--- src/rtl/riscv_pkg.sv ---
// riscv_pkg: shared encodings for the multicycle RV32I control path
package riscv_pkg;
  localparam logic [3:0] ALU_ADD = 4'b0010;
  localparam logic [3:0] ALU_SUB = 4'b0110;
  localparam logic [3:0] ALU_AND = 4'b0000;
  localparam logic [3:0] ALU_OR  = 4'b0001;
  localparam logic [6:0] OP_LW  = 7'b0000011;
  localparam logic [6:0] OP_SW  = 7'b0100011;
  localparam logic [6:0] OP_R   = 7'b0110011;
  localparam logic [6:0] OP_I   = 7'b0010011;
  localparam logic [6:0] OP_BEQ = 7'b1100011;
  localparam logic [6:0] OP_JAL = 7'b1101111;
  typedef enum logic [3:0] {
    S_FETCH    = 4'd0,
    S_DECODE   = 4'd1,
    S_MEMADR   = 4'd2,
    S_MEMREAD  = 4'd3,
    S_MEMWB    = 4'd4,
    S_MEMWRITE = 4'd5,
    S_EXECUTER = 4'd6,
    S_EXECUTEI = 4'd7,
    S_ALUWB    = 4'd8,
    S_BEQ      = 4'd9,
    S_JAL      = 4'd10
  } state_t;
  typedef enum logic [1:0] {RES_ALUOUT = 2'b00, RES_MEM = 2'b01, RES_ALU = 2'b10} result_src_t;
  typedef enum logic [1:0] {A_PC = 2'b00, A_OLDPC = 2'b01, A_RD1 = 2'b10} alu_src_a_t;
  typedef enum logic [1:0] {B_RD2 = 2'b00, B_IMM = 2'b01, B_FOUR = 2'b10} alu_src_b_t;
  typedef enum logic [1:0] {IMM_I = 2'b00, IMM_S = 2'b01, IMM_B = 2'b10, IMM_J = 2'b11} imm_src_t;
  typedef enum logic [1:0] {AOP_ADD = 2'b00, AOP_SUB = 2'b01, AOP_FUNCT = 2'b10} alu_op_t;
endpackage

--- src/rtl/alu_decoder.sv ---
// alu_decoder: maps operation class plus funct fields to the ALU operation code
module alu_decoder
  import riscv_pkg::*;
(
  input  logic [1:0] alu_op,
  input  logic [2:0] funct3,
  input  logic       funct7b5,
  input  logic       op5,
  output logic [3:0] alu_operation
);
  // op5 separates R-type from addi, which must ignore funct7b5
  always_comb
    alu_operation = alu_op == AOP_SUB ? ALU_SUB :
                    alu_op == AOP_ADD ? ALU_ADD :
                    funct3 == 3'b111 ? ALU_AND :
                    funct3 == 3'b110 ? ALU_OR :
                    (funct3 == 3'b000 && op5 && funct7b5) ? ALU_SUB : ALU_ADD;
endmodule

--- src/rtl/multicycle_control.sv ---
// multicycle_control: main FSM stepping RV32I instructions through fetch..writeback
module multicycle_control
  import riscv_pkg::*;
(
  input  logic       clk,
  input  logic       rst,
  input  logic [6:0] opcode,
  input  logic [2:0] funct3,
  input  logic       funct7b5,
  input  logic       zero,
  output logic       pc_write,
  output logic       adr_src,
  output logic       mem_write,
  output logic       ir_write,
  output logic       reg_write,
  output logic [1:0] result_src,
  output logic [1:0] alu_src_a,
  output logic [1:0] alu_src_b,
  output logic [1:0] imm_src,
  output logic [3:0] ALU_Operation,
  output logic [3:0] state
);
  state_t state_q, state_n;
  logic pc_update, branch, ir_w, reg_w, mem_w;
  alu_op_t alu_op;
  always_ff @(posedge clk or posedge rst)
    if (rst) state_q <= S_FETCH;
    else state_q <= state_n;
  always_comb begin
    state_n = S_FETCH;
    case (state_q)
      S_FETCH:    state_n = S_DECODE;
      S_DECODE:   state_n = (opcode == OP_LW || opcode == OP_SW) ? S_MEMADR :
                            opcode == OP_R   ? S_EXECUTER :
                            opcode == OP_I   ? S_EXECUTEI :
                            opcode == OP_BEQ ? S_BEQ :
                            opcode == OP_JAL ? S_JAL : S_FETCH;
      S_MEMADR:   state_n = opcode[5] ? S_MEMWRITE : S_MEMREAD;
      S_MEMREAD:  state_n = S_MEMWB;
      S_EXECUTER: state_n = S_ALUWB;
      S_EXECUTEI: state_n = S_ALUWB;
      S_JAL:      state_n = S_ALUWB;
      default:    state_n = S_FETCH;
    endcase
  end
  always_comb begin
    pc_update  = 1'b0;
    branch     = 1'b0;
    ir_w       = 1'b0;
    reg_w      = 1'b0;
    mem_w      = 1'b0;
    adr_src    = 1'b0;
    result_src = RES_ALUOUT;
    alu_src_a  = A_PC;
    alu_src_b  = B_RD2;
    alu_op     = AOP_ADD;
    case (state_q)
      S_FETCH: begin
        ir_w       = 1'b1;
        pc_update  = 1'b1;
        alu_src_b  = B_FOUR;
        result_src = RES_ALU;
      end
      S_DECODE: begin
        alu_src_a = A_OLDPC;
        alu_src_b = B_IMM;
      end
      S_MEMADR: begin
        alu_src_a = A_RD1;
        alu_src_b = B_IMM;
      end
      S_MEMREAD: adr_src = 1'b1;
      S_MEMWB: begin
        result_src = RES_MEM;
        reg_w      = 1'b1;
      end
      S_MEMWRITE: begin
        adr_src = 1'b1;
        mem_w   = 1'b1;
      end
      S_EXECUTER: begin
        alu_src_a = A_RD1;
        alu_op    = AOP_FUNCT;
      end
      S_EXECUTEI: begin
        alu_src_a = A_RD1;
        alu_src_b = B_IMM;
        alu_op    = AOP_FUNCT;
      end
      S_ALUWB: reg_w = 1'b1;
      S_BEQ: begin
        alu_src_a = A_RD1;
        alu_op    = AOP_SUB;
        branch    = 1'b1;
      end
      S_JAL: begin
        alu_src_a = A_OLDPC;
        alu_src_b = B_FOUR;
        pc_update = 1'b1;
      end
      default: ;
    endcase
  end
  always_comb
    imm_src = opcode == OP_SW ? IMM_S : opcode == OP_BEQ ? IMM_B : opcode == OP_JAL ? IMM_J : IMM_I;
  // reset blocks every strobe combinationally so an aborted instruction writes nothing
  assign pc_write  = ~rst & (pc_update | (branch & zero));
  assign ir_write  = ~rst & ir_w;
  assign reg_write = ~rst & reg_w;
  assign mem_write = ~rst & mem_w;
  assign state     = state_q;
  alu_decoder u_alu_decoder (
    .alu_op       (alu_op),
    .funct3       (funct3),
    .funct7b5     (funct7b5),
    .op5          (opcode[5]),
    .alu_operation(ALU_Operation)
  );
endmodule
--- config.mk ---
export PLATFORM = asap7
export DESIGN_NAME = multicycle_control
export DESIGN_NICKNAME = d
export VERILOG_FILES = /design/src/rtl/riscv_pkg.sv /design/src/rtl/alu_decoder.sv /design/src/rtl/multicycle_control.sv
export SDC_FILE = /design/constraint.sdc
export NUM_CORES = 1
export LEC_CHECK = 0
export ABC_CLOCK_PERIOD_IN_PS = 165
export BUFFER_PORTS_ARGS = -buffer_cell BUFx2_ASAP7_75t_R
export CORE_ASPECT_RATIO = 1.75
export CORE_UTILIZATION = 25
export CORNER = BC
export DETAILED_ROUTE_END_ITERATION = 7
export SLEW_MARGIN = 0
export SYNTH_ARGS = -nofsm -noshare
export SYNTH_HDL_FRONTEND = slang
export SYNTH_SLANG_ARGS = --single-unit
--- constraint.sdc ---
# times in ps, capacitances in fF
create_clock -name clk -period 165 [get_ports clk]
set_clock_uncertainty 5 [all_clocks]
set_input_delay 16.5 -clock clk [delete_from_list [all_inputs] [get_ports clk]]
set_output_delay 16.5 -clock clk [all_outputs]
set_load 0.5 [all_outputs]
==> impl_results.md, run 1 <==
- Outcome: finished, violations left
- Failing checks: negative setup slack
- Leakage: 10.3 nW
- Clock Path Buffers: 2
- Worst-path clk slew: 8 ps
- Setup crit start: state[1]
- Die area: 59.9 sq um
- RSZ-0062 raised after global routing: yes
- Path type of the worst min-delay path: input port to register
- Proportion of netlist area held by the largest area contributor: 0.188
- Most used cell, CP: BUFx3
- Final worst setup slack: -20.3 ps
- Synth cell types: 28
- Vert. Die Dim: 9.52 um
- WL/cell: 1.28 um
- Pwr per Cell Area: 21400 nW/um^2
- Crit. End Element: primary output
- Worst Hold Launch: opcode[4]
- Max Slew Vio Count: 0
- Final #Nets: 139
- WP data required: 144 ps
- CP max-delay cell: DFFASRHQNx1
- Area growth, synth to finish: 73.3%
- #FFs+latches synth: 4
- Worst Setup Start Kind: register
- Clock sinks: 4
- Crit Path Category: register to primary output
- # rows: 27
- Core area: 31.1 sq um
- Synth Warn #: 1
- CP top delay family: flip-flops
- Via density: 4.98
- Leading area contributor after synthesis: DFFASRHQNx1
- DRT iter0 DRCs: 21
- FF+latch area: 1.52 sq um
- Setup TNS: -190 ps
- Multi-input gate area: 5.51 sq um
- Setup violations, final: 13
- Arrival time at the worst endpoint: 164 ps
- Worst slew pin tran: 47.8 ps
- Clock period minus worst slack: 185 ps
- Slew HR: 0.851
- Max-Cap Viols: 0
- Max reg flops: 4
- Peak VDD IR: 6.37 mV
- Root buffer cell: BUFx2
- Seq/Total Area, Yosys: 0.188
- Post-place setup slack: 3.13 ps
- IO Port Bufs: 33
- TritonCTS clock tree: built
- H-Tree Depth: 1
- Fmax achieved: 5400 MHz
- Pre-antenna DRT Iters: 2
- First-pass GRT wire length: 376 um
- Final Hold Fails: 0
- Worst R2R Start: state[1]
- Mapped cell area: 8.08 sq um
- Vias in the first global route: 910
- Die width: 6.30 um
- Final wirelength: 226 um
- IO Pins: 35
- GRT Overall Usage: 0.0492
- DPL Wire Length: 173 um
- Post-route ant nets: 0
- Crit share post-route: 1.12
- Commonest non-fill, non-tap cell in the layout: BUFx2
- Largest net degree at the start of global routing: 14
- Clock insertion delay at the later pin of the skew report: 26 ps
- Fill cells: 185
- Mapped Avg Cell Area: 0.112 sq um
- Most frequent cells in the layout: BUFx2, BUFx3, AND3x1
- Initial Util: 0.260
- Crit path cell chain: BUFx3 > XNOR2x2 > OA21x2 > NOR2x1 > BUFx3
- DRC viols: 0
- Worst Path Max Fanout: 4
- Num CTS Buffers: 3
- RD Place Congestion: 0.515
- # diodes: 0
- Synth area leaders: DFFASRHQNx1, AND3x1, AO21x1, AND4x1, OA21x2
- CP max stage delay: 56 ps
- CP Buf/Inv Count: 2
- Cells after Synth: 72
- Overflow after GRT: 0
- Vias: 882
- Share of layout cells above drive strength 1: 0.650
==> area by class of cell <==
class,count,area share
inverters,10,0.0438
flip-flops and latches,4,0.108
tie cells,5,0.0156
multi-input cells,51,0.394
well taps,54,0.113
clock buffers,3,0.0156
repair buffers,50,0.310
==> layer usage <==
| layer | wire length [um] | up-vias | share of wire | global-route usage |
|---|---|---|---|---|
| M7 | 0 | - | 0 | 0 |
| M5 | 14 | 0 | 0.062 | 0.0353 |
| M2 | 71 | 465 | 0.31 | 0.0757 |
| M4 | 20 | 17 | 0.088 | 0.0239 |
| M6 | 0 | 0 | 0 | 0 |
| M1 | - | 354 | - | - |
| M3 | 119 | 46 | 0.53 | 0.105 |
==> kinds of logic (layout without fill, tap and decap cells) <==
| logic type | after synthesis | after routing | synth area share |
|---|---|---|---|
| other | 2 | 5 | 0.0108 |
| XOR/XNOR | 3 | 3 | 0.0596 |
| buffers and inverters | 15 | 63 | 0.141 |
| flip-flops | 4 | 4 | 0.188 |
| AO/OA/AOI/OAI | 18 | 18 | 0.226 |
| AND/OR/NAND/NOR | 30 | 30 | 0.375 |
==> path summary, 6_finish.rpt <==
path / endpoint / slack (ps) / depth (start not counted)
max: alu_src_b[0] / -20 / 5
min: state[2] / 3 / 2
max reg2reg: state[3] / 3 / 4
min reg2reg: state[0] / 64 / 2
max in group asynchronous: state[0] / 137 / 3
min in group asynchronous: state[2] / 6 / 3
==> Yosys cell counts, drive strengths merged <==
cell / count
AND3: 9
AND4: 9
TIEHI: 1
AO32: 1
XNOR2: 1
DFFASRHQN: 4
OA211: 3
INV: 10
XOR2: 2
NOR2: 4
AO21: 8
OR3: 1
NAND2: 1
AND2: 4
AO22: 1
AND5: 2
OA21: 5
TIELO: 1
BUF: 5
==> stage by stage <==
stage | total power, W | instances | area, sq um | util | hold WS [ps]
floorplan | 0.000185 | 75 | 8.21 | - | 8.92
global placement | 0.000243 | 163 | 12.3 | 0.395 | 20.0
detailed placement | 0.000244 | 163 | 12.3 | 0.395 | 20.1
CTS | 0.000299 | 174 | 13.7 | 0.439 | 2.65
global route | 0.000314 | 177 | 14.0 | 0.450 | 2.11
finish | 0.000300 | 177 | 14.0 | 0.450 | 3.19
==> where the power goes <==
part           internal [W]  leakage (nW)  switching, W
Combinational      0.000136          9.73     0.0000864
Sequential        0.0000341         0.420    0.00000456
Clock             0.0000239         0.130     0.0000149
Total              0.000194          10.3      0.000106
==> repair_timing <==
item                                    CTS  global route
setup buffers                             7             3
endpoints found under the hold margin     4             0
hold buffers                              1             0
resized for setup                        16             5
gates cloned                              1             0
pin swaps                                13             3
endpoints found under the setup margin   13            14
(Power assumes the default switching activity.)
==> run 2: changes to the inputs <==
==> constraint.sdc (replaced) <==
# times in ps, capacitances in fF
create_clock -name clk -period 165 [get_ports clk]
set_clock_uncertainty 5 [all_clocks]
set_input_delay 8.25 -clock clk [delete_from_list [all_inputs] [get_ports clk]]
set_output_delay 8.25 -clock clk [all_outputs]
set_load 0.5 [all_outputs]
==> run 2 against run 1 <==
Compared with the run above: the run still ends with negative setup slack unresolved; final area rose by 1.9%; total power rose by 6.0%; routed wire length fell by 5.8%; register-to-register slack improved by 9 ps; global-route usage fell by 0.48 points; combinational power rose by 9%; clock power fell by 3%; largest cell class unchanged.
==> impl_results.md, run 2 (same netlist as run 1, synthesis figures left out) <==
- Crit. End Element: primary output
- WL/cell: 1.20 um (-6.3%)
- Final wirelength: 213 um (-5.8%)
- Final worst setup slack: -8.32 ps (+12.0 ps)
- Worst Path Max Fanout: 6 (+2)
- Via density: 4.72 (-5.2%)
- # rows: 27 (unchanged)
- Post-route ant nets: 0 (unchanged)
- Commonest non-fill, non-tap cell in the layout: BUFx2
- Slew HR: 0.860 (+0.00906)
- Max Slew Vio Count: 0 (unchanged)
- DRC viols: 0 (unchanged)
- Crit share post-route: 1.05 (-0.0728)
- GRT Overall Usage: 0.0444 (-0.00480)
- CP max-delay cell: DFFASRHQNx1
- Overflow after GRT: 0 (unchanged)
- Outcome: finished, violations left
- WP data required: 152 ps (+8 ps)
- # diodes: 0 (unchanged)
- Clock Path Buffers: 2 (unchanged)
- Path type of the worst min-delay path: input port to register
- Pre-antenna DRT Iters: 2 (unchanged)
- Max-Cap Viols: 0 (unchanged)
- Die width: 6.30 um (unchanged)
- Peak VDD IR: 4.99 mV (-22%)
- Clock period minus worst slack: 173 ps (-12.0 ps)
- IO Port Bufs: 33 (unchanged)
- RSZ-0062 raised after global routing: yes
- Arrival time at the worst endpoint: 160 ps (-4 ps)
- Failing checks: negative setup slack
- Final #Nets: 140 (+0.72%)
- CP top delay family: buffers and inverters
- Area growth, synth to finish: 76.5%
- First-pass GRT wire length: 348 um (-7.4%)
- DRT iter0 DRCs: 8 (-62%)
- RD Place Congestion: 0.515 (about the same)
- H-Tree Depth: 1 (unchanged)
- Largest net degree at the start of global routing: 14 (unchanged)
- Crit path cell chain: BUFx6f > BUFx6f > NOR2x2 > AO21x1 > AO21x1 > AND3x1 > BUFx3
- Num CTS Buffers: 3 (unchanged)
- Placed insts: 163 (unchanged)
- CP Buf/Inv Count: 3 (+1)
- Final Hold Fails: 0 (unchanged)
- Fmax achieved: 5770 MHz (+6.9%)
- Initial Util: 0.260 (unchanged)
- Max reg flops: 4 (unchanged)
- Root buffer cell: BUFx2
- Leakage: 10.6 nW (+3.1%)
- DPL Wire Length: 171 um (-1.7%)
- Worst Setup Start Kind: register
- IO Pins: 35 (unchanged)
- Core area: 31.1 sq um (unchanged)
- Vert. Die Dim: 9.52 um (unchanged)
- Share of layout cells above drive strength 1: 0.653 (+0.00282)
- Clock sinks: 4 (unchanged)
- Clock insertion delay at the later pin of the skew report: 25 ps (about the same)
- Worst-path clk slew: 7 ps (about the same)
- Setup violations, final: 8 (-5)
- Vias: 841 (-4.6%)
- Most frequent cells in the layout: BUFx2, BUFx3, AND3x1, BUFx6f, AO21x1
- Vias in the first global route: 876 (-3.7%)
- TritonCTS clock tree: built
- Finished Core Util: 0.459 (+0.00844)
- Worst slew pin tran: 44.9 ps (-2.90 ps)
- Die area: 59.9 sq um (unchanged)
- Crit Path Category: register to primary output
- Final Non-Filler Cells: 178 (+0.56%)
- CP max stage delay: 41 ps (-15 ps)
- Pwr per Cell Area: 22300 nW/um^2 (+4.1%)
==> run 2: cell count changes in the layout (fill, tap and decap cells not counted) <==
cell and change:
NOR2x2 +1, BUFx6f +4, BUFx2 +6, INVx1 +1
INVx5 -1, BUFx3 -10, BUFx4f +1, NOR2x1 -1
==> run 2: layout make-up <==
cell class                      instances  area (sq um)
Fill cell                             197          16.8
Multi-Input combinational cell         51          5.57
Timing Repair Buffer                   51          4.61
Tap cell                               54          1.57
Sequential cell                         4          1.52
Inverter                               10         0.554
Clock buffer                            3         0.219
Tie cell                                5         0.219
==> run 2: final timing paths <==
check                      slack (ps)       from  cells past startpoint       end
setup / recovery                   -8   state[3]                      7  pc_write
max in group asynchronous         134        rst                      4  state[2]
hold reg to reg                    60   state[1]                      3  state[3]
setup reg to reg                   12   state[1]                      6  state[1]
hold / removal                      8  opcode[4]                      3  state[2]
min in group asynchronous          10        rst                      4  state[0]
==> run 2: layer usage <==
layer  vias to the layer above  wire length, um  track usage
M4                          14               17       0.0198
M7                           -                0            0
M1                         356                -            -
M3                          39              113       0.0974
M6                           0                0            0
M2                         432               71       0.0751
M5                           0               11       0.0226
==> run 2: power breakdown <==
part	internal (W)	switching, W
logic	0.000149	0.0000925
clock network	0.0000239	0.0000138
registers	0.0000341	0.00000452
total	0.000207	0.000111
==> run 2: stage by stage <==
stage	total power (W)	setup slack (ps)	hold WS, ps	cell area [sq um]	setup TNS (ps)
3_5_place_dp	0.000238	-1.55	11.7	12.2	-1.55
4_1_cts	0.000295	-7.25	8.03	13.9	-27.4
2_1_floorplan	0.000185	19.9	0.669	8.21	0
5_1_grt	0.000332	-13.5	8.44	14.3	-71.1
6_report	0.000318	-8.32	8.34	14.3	-30.0
3_3_place_gp	0.000237	-1.24	11.6	12.2	-1.24
==> run 2: tightest hold or removal path: cells and delay by family <==
family	cells	cell delay [ps]
buffers and inverters	2	24
AO/OA/AOI/OAI	1	16
==> run 2: repair_timing <==
item | in CTS | in global routing
endpoints found under the setup margin | 13 | 11
pin swaps | 10 | 4
endpoints found under the hold margin | 5 | 0
resized for setup | 14 | 7
setup buffers | 7 | 1
cloned | 0 | 1
hold buffers | 3 | 0
